**config.mk**
```make
export PLATFORM = ihp-sg13g2
export DESIGN_NAME = bram_stream_reader
export DESIGN_NICKNAME = d
export VERILOG_FILES = /design/src/rtl/bram_stream_reader.sv
export SDC_FILE = /design/constraint.sdc
export NUM_CORES = 1
export LEC_CHECK = 0
export BUFFER_PORTS_ARGS = -buffer_cell sg13g2_buf_2
export CORE_AREA = 25 25 125 128
export CTS_CLUSTER_DIAMETER = 100
export DETAILED_ROUTE_END_ITERATION = 10
export DIE_AREA = 0 0 150 153
export PLACE_DENSITY_LB_ADDON = 0.25
export SYNTH_ARGS = -nofsm -noshare
export SYNTH_HDL_FRONTEND = slang
export SYNTH_SLANG_ARGS = --single-unit
```
**constraint.sdc**
```tcl
create_clock -name clock -period 2.1 [get_ports clock]
set_clock_uncertainty 0.1 [all_clocks]
set_input_delay 0.21 -clock clock [delete_from_list [all_inputs] [get_ports clock]]
set_output_delay 0.21 -clock clock [all_outputs]
set_load 0.01 [all_outputs]
```
**src/rtl/bram_stream_reader.sv**
```systemverilog
// Burst reader for a registered-output block RAM: issues sequential reads and streams
// the words through a 2-entry skid buffer. Optional abort port: BRAM_STREAM_READER_ABORT_EN.
module bram_stream_reader #(
  parameter int  DATA_WIDTH    = 8,
  parameter int  DEPTH         = 256,
  localparam int ADDRESS_WIDTH = $clog2(DEPTH)
) (
  input  logic                     clock,
  input  logic                     reset,
  input  logic [ADDRESS_WIDTH-1:0] cmd_start_addr,
  input  logic [ADDRESS_WIDTH:0]   cmd_length,
  input  logic                     cmd_valid,
  output logic                     cmd_ready,
  output logic [ADDRESS_WIDTH-1:0] rdaddress,
  input  logic [DATA_WIDTH-1:0]    q,
  output logic [DATA_WIDTH-1:0]    out_data,
  output logic                     out_valid,
  input  logic                     out_ready,
  output logic                     busy,
`ifdef BRAM_STREAM_READER_ABORT_EN
  input  logic                     abort,
  output logic                     aborted,
`endif
  output logic                     done
);

  typedef enum logic [1:0] {IDLE, STREAM, DRAIN} state_t;

  state_t                   state;
  logic [ADDRESS_WIDTH:0]   remaining;
  logic                     pending;
  logic [1:0]               occ;
  logic [DATA_WIDTH-1:0]    tail;
  logic                     pop, push, accept, issue, last_pop, abort_hit;
  logic [2:0]               level;
  logic [ADDRESS_WIDTH-1:0] next_addr;

  assign pop       = out_valid & out_ready;
  assign push      = pending;
  assign accept    = cmd_valid & cmd_ready;
  // Words that will sit in the buffer once this edge's pop and the in-flight read land.
  assign level     = 3'(occ) + 3'(pending) - 3'(pop);
  assign issue     = (state == STREAM) && (remaining != '0) && (level < 3'd2);
  assign last_pop  = (state == DRAIN) && !pending && (occ == 2'd1) && pop;
  assign next_addr = (rdaddress == ADDRESS_WIDTH'(DEPTH - 1)) ? '0
                                                              : rdaddress + ADDRESS_WIDTH'(1);
  assign out_valid = (occ != 2'd0);

`ifdef BRAM_STREAM_READER_ABORT_EN
  assign abort_hit = abort & busy;

  always_ff @(posedge clock) begin
    if (reset) aborted <= 1'b0;
    else       aborted <= abort_hit;
  end
`else
  assign abort_hit = 1'b0;
`endif

  // NOTE: every register here is assigned with <= so all of them sample pre-edge values.
  always_ff @(posedge clock) begin
    if (reset) begin
      state     <= IDLE;
      cmd_ready <= 1'b0;
      rdaddress <= '0;
      remaining <= '0;
      pending   <= 1'b0;
      occ       <= 2'd0;
      out_data  <= '0;
      busy      <= 1'b0;
      done      <= 1'b0;
    end else if (abort_hit) begin
      state     <= IDLE;
      cmd_ready <= 1'b1;
      remaining <= '0;
      pending   <= 1'b0;
      occ       <= 2'd0;
      busy      <= 1'b0;
      done      <= 1'b1;
    end else begin
      done <= 1'b0;
      case (state)
        IDLE: begin
          cmd_ready <= 1'b1;
          if (accept) begin
            if (cmd_length == '0) begin
              done <= 1'b1;
            end else begin
              rdaddress <= cmd_start_addr;
              remaining <= cmd_length;
              busy      <= 1'b1;
              cmd_ready <= 1'b0;
              state     <= STREAM;
            end
          end
        end
        STREAM: begin
          if (issue && remaining == (ADDRESS_WIDTH + 1)'(1)) state <= DRAIN;
        end
        DRAIN: begin
          if (last_pop) begin
            state     <= IDLE;
            busy      <= 1'b0;
            done      <= 1'b1;
            cmd_ready <= 1'b1;
          end
        end
        default: state <= IDLE;
      endcase

      pending <= issue;
      if (issue) begin
        remaining <= remaining - (ADDRESS_WIDTH + 1)'(1);
        rdaddress <= next_addr;
      end

      // Head entry: loaded from the RAM when it is (or is about to be) empty, else from tail.
      if ((occ == 2'd0) || (occ == 2'd1 && pop)) begin
        if (push) out_data <= q;
      end else if (occ == 2'd2 && pop) begin
        out_data <= tail;
      end
      occ <= occ + 2'(push) - 2'(pop);
    end
  end

  // NOTE: tail is only read when occupancy is 2, so it needs no reset.
  always_ff @(posedge clock) begin
    if (push && ((occ == 2'd1 && !pop) || (occ == 2'd2 && pop))) tail <= q;
  end

endmodule
```
==> results by group, run 1 <==
Status
  • Outcome: completed

Pwr
  • Reg power frac: 0.654
  • Switching share of power: 0.208
  • Leakage: about 300 nW
  • Comb pwr share: 0.140
  • Pwr dens: ~340 nW/um2
  • Worst ir drop on vdd: 3970 uV
  • Total power: 1.76 mW
  • Int Power: about 1.4 mW
  • Net Switching: about 0.37 mW
  • Clock power share: 0.206

STA
  • RSZ-0062 raised after global routing: no
  • Final WS setup: 0.584 ns
  • Final setup fails: 0
  • Relative max-transition margin: 0.865
  • Peak Freq: around 660 MHz
  • Setup TNS: 0 ns
  • Slew Limit Fails: 0
  • Hold Vio Cnt, Final: 0
  • Worst slew pin tran: roughly 0.34 ns
  • Max-fanout violation count: 0
  • Final min period: 1.52 ns
  • Tcrit/Tclk final: 0.722

Routing
  • WL final: slightly below 9 mm
  • WL Metal3: between 3 and 4 mm
  • Routed len/inst: ~24 um
  • Antenna Nets Post-Route: 0
  • Wl on Metal2: approximately 4.8 mm
  • Vias post-DR: roughly 2200
  • Wire length on Metal4: a little under 200 um
  • Pre-antenna DRT Iters: 4
  • DRC: 0
  • Vias per std cell: about 5.8
  • Detailed Route Iter0 Violations: 220

Finish
  • Most frequent cells in the layout: buf_2, dfrbpq_1, tiehi
  • Final Util: 0.537
  • Non-Filler Instances: ~370
  • Fraction of layout cells with a size suffix above 1: 0.168
  • Nets: 398
  • Area delta synth->final: 19.0%
  • Commonest non-fill, non-tap cell in the layout: buf_2
  • ANT cells: 0
  • Fill count: 574

Logic synthesis
  • Sequential element share of the synthesized area: 0.456
  • Netlist cell types: 34
  • Synth Cell Area: about 4400 um2
  • Synth top area share: 0.456
  • Flops & latches, synth: between 40 and 50
  • Mapped Cells: approximately 270
  • Synth top area cells: dfrbpq_1, mux2_1, nor2_1, nor3_1, o21ai_1
  • Synth warn: 1
  • Cell taking the most area after synthesis: dfrbpq_1
  • Syn_area_per_cell: between 15 and 20 um2
  • Top_reg_cell synth: dfrbpq_1

Die
  • N_taps: 0
  • Initial Util: 0.451
  • IO Count: 49
  • Core Rows: 26
  • Die span in x: about 150 um
  • Die Ht: between 150 and 200 um
  • Die area: ~23000 um2
  • Core Footprint: between 9000 and 10000 um2

Clocking
  • Worst-path clk slew: ~0.05 ns
  • Clock buffer depth: 2
  • Clock tree sinks: between 40 and 50
  • Total CTS buffers: 9
  • H-Tree Depth: 3
  • Clk Latency, worst-skew pair: approximately 0.23 ns
  • TritonCTS clock tree: built
  • Post-CTS sizing: 0
  • Clk root buf: buf_4
  • Post-CTS Setup Bufs: 0
  • Hold_buf cts: 0

Global routing
  • Metal2 Use GR: 0.138
  • First-pass GRT wire length: 13.8 mm
  • Largest net degree at the start of global routing: 9
  • Tot GR Track Use: 0.0542
  • GRT Max-Usage Layer: Metal2
  • Metal4 GRT Util: 0
  • Initial antenna violation count: 0
  • Remaining global-route overflow: 0
  • GRT Metal3 Usage: 0.0837
  • Vias in the first global route: 2162

Placement
  • Hpwl dp: ~6.9 mm
  • Buffers on Ports: 48
  • Dpl cells: roughly 360
  • Post-place setup slack: around 0.55 ns
  • Routability cong.: roughly 0.53

Critical path
  • CP Launch Type: flop
  • Data required, critical path: between 2 and 2.5 ns
  • Setup CP Type: flop to flop
  • CP endpoint kind: flop
  • CP max stage cell: nand3_1
  • CP arrival: between 1.5 and 2 ns
  • CP peak stage delay: 0.30 ns
  • Critical-path cell list: nor2_1, nand3_1, nor2_2, buf_1, nor3_1, nor4_2
  • Worst-path maximum fanout: 8

Worst hold path
  • Hold Crit Class: input port to flop

Flow run
  • Max cap viols: 0
[cells in the mapped netlist, types with 2 or more instances]
| master | instances |
|---|---|
| o21ai_1 | 18 |
| nand3_1 | 11 |
| buf_1 | 12 |
| nor2_1 | 33 |
| nand3b_1 | 4 |
| dfrbpq_1 | 41 |
| and2_1 | 6 |
| inv_1 | 11 |
| and3_1 | 5 |
| a21oi_1 | 15 |
| a21o_1 | 3 |
| nor4_1 | 11 |
| or2_1 | 2 |
| nor4_2 | 3 |
| nand2b_1 | 7 |
| a22oi_1 | 5 |
| nor3_1 | 21 |
| or4_1 | 5 |
| nor2b_1 | 6 |
| mux2_1 | 22 |
| buf_2 | 2 |
| or3_1 | 2 |
| nand2_1 | 10 |
| xor2_1 | 2 |
| nand4_1 | 8 |
[layout make-up]
class	count	area [um2]	area share
Multi-Input combinational cell	205	2180	0.417
Sequential cell	41	2010	0.383
Timing Repair Buffer	60	523	0.0997
Tie cell	41	298	0.0568
Clock buffer	9	131	0.0249
Inverter	11	59.9	0.0114
Clock inverter	7	38.1	0.00727
[power by group through the flow]
stage | clock, mW | combinational (mW) | sequential [mW]
finish | 0.362 | 0.247 | 1.15
global placement | 0 | 0.243 | 1.16
detailed placement | 0 | 0.244 | 1.17
floorplan | 0 | 0.173 | 1.16
global route | 0.410 | 0.275 | 1.16
CTS | 0.378 | 0.245 | 1.15
[critical path, delay by kind of cell, from the launching register on]
family / cells / cell delay [ns]
buf+inv: 1 / 0.21
flops: 1 / 0.21
simple gates: 5 / 0.86
[stage by stage]
stage	cell area [um2]	hold slack [ns]
detailed placement	5070	0.205
CTS	5240	0.0127
global route	5240	0.000785
finish	5240	0.0205
global placement	5070	0.192
floorplan	4690	0.173
[final timing paths]
path                            slack, ns  depth (start not counted)                startpoint                        end
worst max-delay path                 0.58                          6     state[0]$_SDFFE_PP0P_  remaining[0]$_SDFFE_PP0P_
worst min-delay path                 0.02                          2                     reset  remaining[7]$_SDFFE_PP0P_
worst max register to register       0.58                          6     state[0]$_SDFFE_PP0P_  remaining[0]$_SDFFE_PP0P_
worst min register to register       0.21                          2  out_data[4]$_SDFFE_PP0P_   out_data[4]$_SDFFE_PP0P_
[state kept, by name (all words and copies together) (netlist names)]
signal     flops
pending        1
out_data       8
rdaddress      8
tail           8
occ            2
cmd_ready      1
busy           1
remaining      9
done           1
state          2
[cells by family after synthesis]
group	share of synthesized area
mux	0.0907
compound gates	0.0923
flops	0.456
xor+xnor	0.00989
simple gates	0.303
buf+inv	0.0462
other cells	0.00165
[metal layers]
layer | vias up | part of all wire
Metal2 | 958 | 0.54
Metal1 | 1164 | -
Metal4 | 0 | 0.022
Metal5 | - | 0
Metal3 | 32 | 0.44
No activity file was read; power rests on OpenSTA's default activity.
==> inputs of run 2 (changes only) <==
clock period = 1.3 ns   (was 2.1 ns; I/O delays follow)
==> results by group, run 2 (synthesis results as in run 1) <==
Status
  • Outcome: completed (unchanged)

Clocking
  • Clk root buf: buf_4 (unchanged)
  • Clock buffer depth: 2 (unchanged)
  • Worst-path clk slew: 0.05 ns (about the same)
  • Total CTS buffers: 9 (unchanged)
  • Clk Latency, worst-skew pair: 0.23 ns (about the same)
  • Clock tree sinks: 41 (unchanged)
  • TritonCTS clock tree: built (unchanged)
  • H-Tree Depth: 3 (unchanged)

Global routing
  • Largest net degree at the start of global routing: 9 (unchanged)
  • Initial antenna violation count: 0 (unchanged)
  • Vias in the first global route: 2393 (was 2162)
  • Tot GR Track Use: 0.0577 (was 0.0542)
  • Remaining global-route overflow: 0 (unchanged)
  • First-pass GRT wire length: 14.8 mm (was 13.8 mm)

Routing
  • Detailed Route Iter0 Violations: 158 (was 220)
  • Wl on Metal2: 5.25 mm (was 4.77 mm)
  • DRC: 0 (unchanged)
  • WL Metal3: 3.97 mm (was 3.88 mm)
  • Antenna Nets Post-Route: 0 (unchanged)
  • Wire length on Metal4: 194 um (was 199 um)
  • WL final: 9.41 mm (was 8.85 mm)
  • Vias post-DR: 2300 (was 2154)
  • Vias per std cell: 5.56 (was 5.76)
  • Pre-antenna DRT Iters: 4 (unchanged)
  • Routed len/inst: 22.7 um (was 23.7 um)

Critical path
  • Data required, critical path: 1.32 ns (was 2.09 ns)
  • Worst path bufs/invs: 1 (unchanged)
  • Setup CP Type: flop to flop (unchanged)
  • Critical-path cell list: o21ai_1, a21oi_2, buf_2, or4_1, nor3_1, nand3b_1 (was nor2_1, nand3_1, nor2_2, buf_1, nor3_1, nor4_2)
  • CP Launch Type: flop (unchanged)
  • R2r setup slk: 0.07 ns (was 0.58 ns)
  • Worst path top cell family by delay: simple AND/OR/NAND/NOR gates (unchanged)
  • CP arrival: 1.24 ns (was 1.51 ns)
  • Worst-path maximum fanout: 5 (was 8)
  • CP endpoint kind: flop (unchanged)
  • CP peak stage delay: 0.22 ns (was 0.30 ns)
  • CP max stage cell: or4_1 (was nand3_1)

STA
  • Relative max-transition margin: 0.901 (was 0.865)
  • Final setup fails: 0 (unchanged)
  • Final min period: 1.23 ns (was 1.52 ns)
  • Final hold slack: 0.0246 ns (was 0.0205 ns)
  • Slew Limit Fails: 0 (unchanged)
  • Hold Vio Cnt, Final: 0 (unchanged)
  • RSZ-0062 raised after global routing: yes (was no)
  • Peak Freq: 816 MHz (was 659 MHz)
  • Worst slew pin tran: 0.247 ns (was 0.339 ns)
  • Final WS setup: 0.0739 ns (was 0.584 ns)
  • Tcrit/Tclk final: 0.943 (was 0.722)
  • Max-fanout violation count: 0 (unchanged)

Finish
  • Area delta synth->final: 30.0% (was 19.0%)
  • Non-Filler Instances: 414 (was 374)
  • Finished Cell Area: 5720 um2 (was 5240 um2)
  • Most frequent cells in the layout: buf_2, dfrbpq_1, tiehi (unchanged)
  • Fill count: 561 (was 574)
  • ANT cells: 0 (unchanged)
  • Commonest non-fill, non-tap cell in the layout: buf_2 (unchanged)
  • Final Util: 0.586 (was 0.537)
  • Max reg flops: 9 (unchanged)
  • Register name with the most flops: remaining (unchanged)
  • Multi-input gate area: 2200 um2 (was 2180 um2)
  • Register area: 2010 um2 (unchanged)
  • Nets: 438 (was 398)
  • Fraction of layout cells with a size suffix above 1: 0.184 (was 0.168)

Die
  • Die span in x: 150 um (unchanged)
  • Core Rows: 26 (unchanged)
  • IO Count: 49 (unchanged)
  • N_taps: 0 (unchanged)
  • Initial Util: 0.451 (unchanged)
  • Core Footprint: 9770 um2 (unchanged)
  • Die area: 23000 um2 (unchanged)
  • Die Ht: 153 um (unchanged)

Pwr
  • Leakage: 277 nW (was 300 nW)
  • Pwr dens: 509 nW/um2 (was 336 nW/um2)
  • Worst ir drop on vdd: 4200 uV (was 3970 uV)

Flow run
  • Max cap viols: 0 (unchanged)

Placement
  • Dpl cells: 384 (was 358)
  • Buffers on Ports: 48 (unchanged)
  • Placed Area: 5310 um2 (was 5070 um2)
  • Routability cong.: 0.533 (was 0.532)
  • Post-place setup slack: -0.00404 ns (was 0.554 ns)
  • Hpwl dp: 7.26 mm (was 6.89 mm)

Worst hold path
  • Hold Crit Class: input port to flop (unchanged)
==> run 2: per-layer routing <==
layer   share of wire  track usage  up-vias
Metal1              -            -     1247
Metal2           0.56        0.149     1009
Metal3           0.42       0.0875       44
Metal4          0.021            0        0
Metal5              0            0        -
==> run 2: worst reg2reg max path: cells and delay by family (launching register included) <==
family / cells / stage delay (ns)
and+or+nand+nor: 3 / 0.42
AOI/OAI and AO/OA: 2 / 0.28
DFF: 1 / 0.19
buffers and inverters: 1 / 0.12
==> run 2: metrics by stage <==
stage | TNS, ns | power, mW
detailed placement | -0.00584 | 2.32
finish | 0 | 2.91
CTS | 0 | 2.92
floorplan | 0 | 2.16
global placement | 0 | 2.32
global route | -0.00675 | 3.05
==> run 2: area by class of cell <==
type	instances	share of cell area
multi-input cells	205	0.385
flip-flops and latches	41	0.351
repair buffers	100	0.172
tie cells	41	0.0520
clock buffers	9	0.0228
inverters	11	0.0105
clock inverters	7	0.00666
==> run 2: repair_timing <==
action / in CTS / in global routing
setup endpoints to repair: 0 / 19
hold buffers: 12 / 1
gates resized for setup: 0 / 8
endpoints found under the hold margin: 11 / 1
setup buffers: 0 / 1
==> run 2: power breakdown <==
group	internal, mW	total (mW)	switching [mW]
Clock	0.271	0.581	0.310
Sequential	1.81	1.85	0.0394
Combinational	0.230	0.485	0.255
==> run 2: worst paths after layout <==
check                                 from                        end  depth (start not counted)
hold reg to reg   out_data[0]$_SDFFE_PP0P_   out_data[0]$_SDFFE_PP0P_                          2
setup reg to reg        pending$_SDFF_PP0_  remaining[3]$_SDFFE_PP0P_                          6
hold / removal               cmd_length[0]  remaining[0]$_SDFFE_PP0P_                          3
setup / recovery        pending$_SDFF_PP0_  remaining[3]$_SDFFE_PP0P_                          6
==> inputs of run 3 (changes only) <==
clock period = 1 ns   (was 1.3 ns; I/O delays follow)
==> results by group, run 3 (synthesis results as in run 1) <==
STA
  • Final min period: 1.25 ns (was 1.23 ns)
  • Peak Freq: 803 MHz (was 816 MHz)
  • Tcrit/Tclk final: 1.25 (was 0.943)
  • Max-fanout violation count: 0 (unchanged)
  • Worst slew pin tran: 0.213 ns (was 0.247 ns)
  • Slew Limit Fails: 0 (unchanged)
  • RSZ-0062 raised after global routing: yes (unchanged)
  • Final WS setup: -0.246 ns (was 0.0739 ns)
  • Final hold slack: 0.0375 ns (was 0.0246 ns)
  • Hold Vio Cnt, Final: 0 (unchanged)
  • Relative max-transition margin: 0.915 (was 0.901)
  • Final setup fails: 42 (was 0)

Critical path
  • R2r setup slk: -0.25 ns (was 0.07 ns)
  • CP max stage cell: dfrbpq_2 (was or4_1)
  • Worst path top cell family by delay: buffers and inverters (was simple AND/OR/NAND/NOR gates)
  • Critical-path cell list: buf_1, buf_8, buf_8, nor2b_2, nor2_2, buf_2, mux2_1, nor2_2, nor3_2 (was o21ai_1, a21oi_2, buf_2, or4_1, nor3_1, nand3b_1)
  • Setup CP Type: flop to flop (unchanged)
  • Worst path bufs/invs: 4 (was 1)
  • Crit Reg-Reg Startpoint: occ[0]$_SDFF_PP0_ (was pending$_SDFF_PP0_)
  • CP Launch Type: flop (unchanged)
  • Worst r2r path cells: 9 (was 6)
  • CP peak stage delay: 0.19 ns (was 0.22 ns)
  • CP arrival: 1.25 ns (was 1.24 ns)
  • Worst-path maximum fanout: 5 (unchanged)
  • Worst r2r dst: out_data[5]$_SDFFE_PP0P_ (was remaining[3]$_SDFFE_PP0P_)
  • Data required, critical path: 1.00 ns (was 1.32 ns)
  • CP endpoint kind: flop (unchanged)

Die
  • Initial Util: 0.451 (unchanged)
  • Die Ht: 153 um (unchanged)
  • N_taps: 0 (unchanged)
  • Core Footprint: 9770 um2 (unchanged)
  • Die area: 23000 um2 (unchanged)
  • Core Rows: 26 (unchanged)
  • Die span in x: 150 um (unchanged)
  • IO Count: 49 (unchanged)

Clocking
  • H-Tree Depth: 3 (unchanged)
  • Clk root buf: buf_4 (unchanged)
  • Clk Latency, worst-skew pair: 0.23 ns (about the same)
  • TritonCTS clock tree: built (unchanged)
  • Total CTS buffers: 9 (unchanged)
  • Clock buffer depth: 2 (unchanged)
  • Worst-path clk slew: 0.05 ns (about the same)
  • Clock tree sinks: 41 (unchanged)

Routing
  • Routed len/inst: 22.0 um (was 22.7 um)
  • DRC: 0 (unchanged)
  • WL final: 10.8 mm (was 9.41 mm)
  • Pre-antenna DRT Iters: 4 (unchanged)
  • Vias per std cell: 5.47 (was 5.56)
  • Detailed Route Iter0 Violations: 148 (was 158)
  • Antenna Nets Post-Route: 0 (unchanged)
  • Vias post-DR: 2695 (was 2300)

Global routing
  • GRT Metal3 Usage: 0.0979 (was 0.0875)
  • Remaining global-route overflow: 0 (unchanged)
  • Initial antenna violation count: 0 (unchanged)
  • First-pass GRT wire length: 17.0 mm (was 14.8 mm)
  • GRT Max-Usage Layer: Metal2 (unchanged)
  • Metal2 Use GR: 0.171 (was 0.149)
  • Vias in the first global route: 2763 (was 2393)
  • Tot GR Track Use: 0.0660 (was 0.0577)
  • Metal4 GRT Util: 0.00216 (was 0)
  • Largest net degree at the start of global routing: 9 (unchanged)

Finish
  • Fraction of layout cells with a size suffix above 1: 0.318 (was 0.184)
  • Register area: 2030 um2 (was 2010 um2)
  • Fill count: 512 (was 561)
  • Nets: 517 (was 438)
  • Area delta synth->final: 52.8% (was 30.0%)
  • Most frequent cells in the layout: buf_1, buf_2, tiehi (was buf_2, dfrbpq_1, tiehi)
  • Register name with the most flops: remaining (unchanged)
  • ANT cells: 0 (unchanged)
  • Finished Cell Area: 6730 um2 (was 5720 um2)
  • Commonest non-fill, non-tap cell in the layout: buf_1 (was buf_2)
  • Multi-input gate area: 2430 um2 (was 2200 um2)
  • Max reg flops: 9 (unchanged)

Pwr
  • Switching share of power: 0.219 (was 0.208)
  • Comb pwr share: 0.221 (was 0.167)
  • Leakage: 226 nW (was 277 nW)
  • Int Power: 3.17 mW (was 2.31 mW)
  • Worst ir drop on vdd: 6860 uV (was 4200 uV)
  • Clock power share: 0.187 (was 0.199)
  • Reg power frac: 0.592 (was 0.634)
  • Net Switching: 0.887 mW (was 0.605 mW)
  • Pwr dens: 603 nW/um2 (was 509 nW/um2)

Status
  • Outcome: finished with violations (was completed)
  • Failing checks: negative setup slack

Flow run
  • Max cap viols: 0 (unchanged)

Worst hold path
  • Hold path start: cmd_length[3] (was cmd_length[0])
  • Hold depth: 4 (was 3)
  • Sink of the worst hold path: remaining[3]$_SDFFE_PP0P_ (was remaining[0]$_SDFFE_PP0P_)
  • Hold Crit Class: input port to flop (unchanged)

Placement
  • Routability cong.: 0.516 (was 0.533)
  • Hpwl dp: 8.00 mm (was 7.26 mm)
  • Buffers on Ports: 48 (unchanged)
  • Placed Area: 5850 um2 (was 5310 um2)
-- run 3: cell count changes in the layout (fill, tap and decap cells not counted), sizes merged --
cell         previous run  this run
buf                    96       176
dlygate4sd3            13        12
-- run 3: how the worst max path moves through the flow --
stage	startpoint	endpoint	slack, ns	depth (start not counted)
3_5_place_dp	cmd_length[7]	rdaddress[7]$_SDFFE_PP0P_	-0.24	7
2_1_floorplan	cmd_length[7]	remaining[7]$_SDFFE_PP0P_	-0.22	6
6_report	occ[0]$_SDFF_PP0_	out_data[5]$_SDFFE_PP0P_	-0.25	9
5_1_grt	pending$_SDFF_PP0_	rdaddress[7]$_SDFFE_PP0P_	-0.30	7
4_1_cts	occ[0]$_SDFF_PP0_	rdaddress[7]$_SDFFE_PP0P_	-0.22	6
3_3_place_gp	cmd_length[7]	rdaddress[0]$_SDFFE_PP0P_	-0.18	7
-- run 3: layout make-up --
type,instances,share of cell area
multi-input cells,205,0.362
flip-flops and latches,41,0.302
repair buffers,179,0.258
tie cells,41,0.0442
clock buffers,9,0.0194
inverters,11,0.00917
clock inverters,7,0.00566
-- run 3: timing repair --
| action | in CTS | in global routing |
|---|---|---|
| hold buffers | 12 | 0 |
| cloned | 0 | 0 |
| setup buffers | 20 | 5 |
| endpoints found under the hold margin | 13 | 0 |
| endpoints found under the setup margin | 41 | 42 |
| pin swaps | 35 | 10 |
| gates resized for setup | 38 | 22 |
-- run 3: power groups by stage --
stage	combinational [mW]	clock, mW	sequential (mW)
3_3_place_gp	0.733	0	2.43
2_1_floorplan	0.395	0	2.45
4_1_cts	0.860	0.782	2.40
5_1_grt	0.980	0.855	2.41
6_report	0.896	0.758	2.40
3_5_place_dp	0.746	0	2.43
-- run 3: worst min-delay path: cells and delay by family --
family | cells | cell delay, ns
AND/OR/NAND/NOR | 2 | 0.11
buffers and inverters | 2 | 0.12
-- run 3: per-layer routing --
metal   vias up  wire length [um]
Metal1     1411                 -
Metal4        4               485
Metal5        -                38
Metal3       92              4320
Metal2     1188              6000
-- run 3: through the flow --
stage | instances | setup WS [ns] | setup TNS (ns) | utilization | power, mW
floorplan | 314 | -0.221 | -3.60 | - | 2.85
global placement | 441 | -0.184 | -5.83 | 0.599 | 3.16
detailed placement | 441 | -0.239 | -6.38 | 0.599 | 3.18
CTS | 488 | -0.218 | -4.91 | 0.675 | 4.04
global route | 493 | -0.304 | -9.96 | 0.689 | 4.24
finish | 493 | -0.246 | -7.28 | 0.689 | 4.06
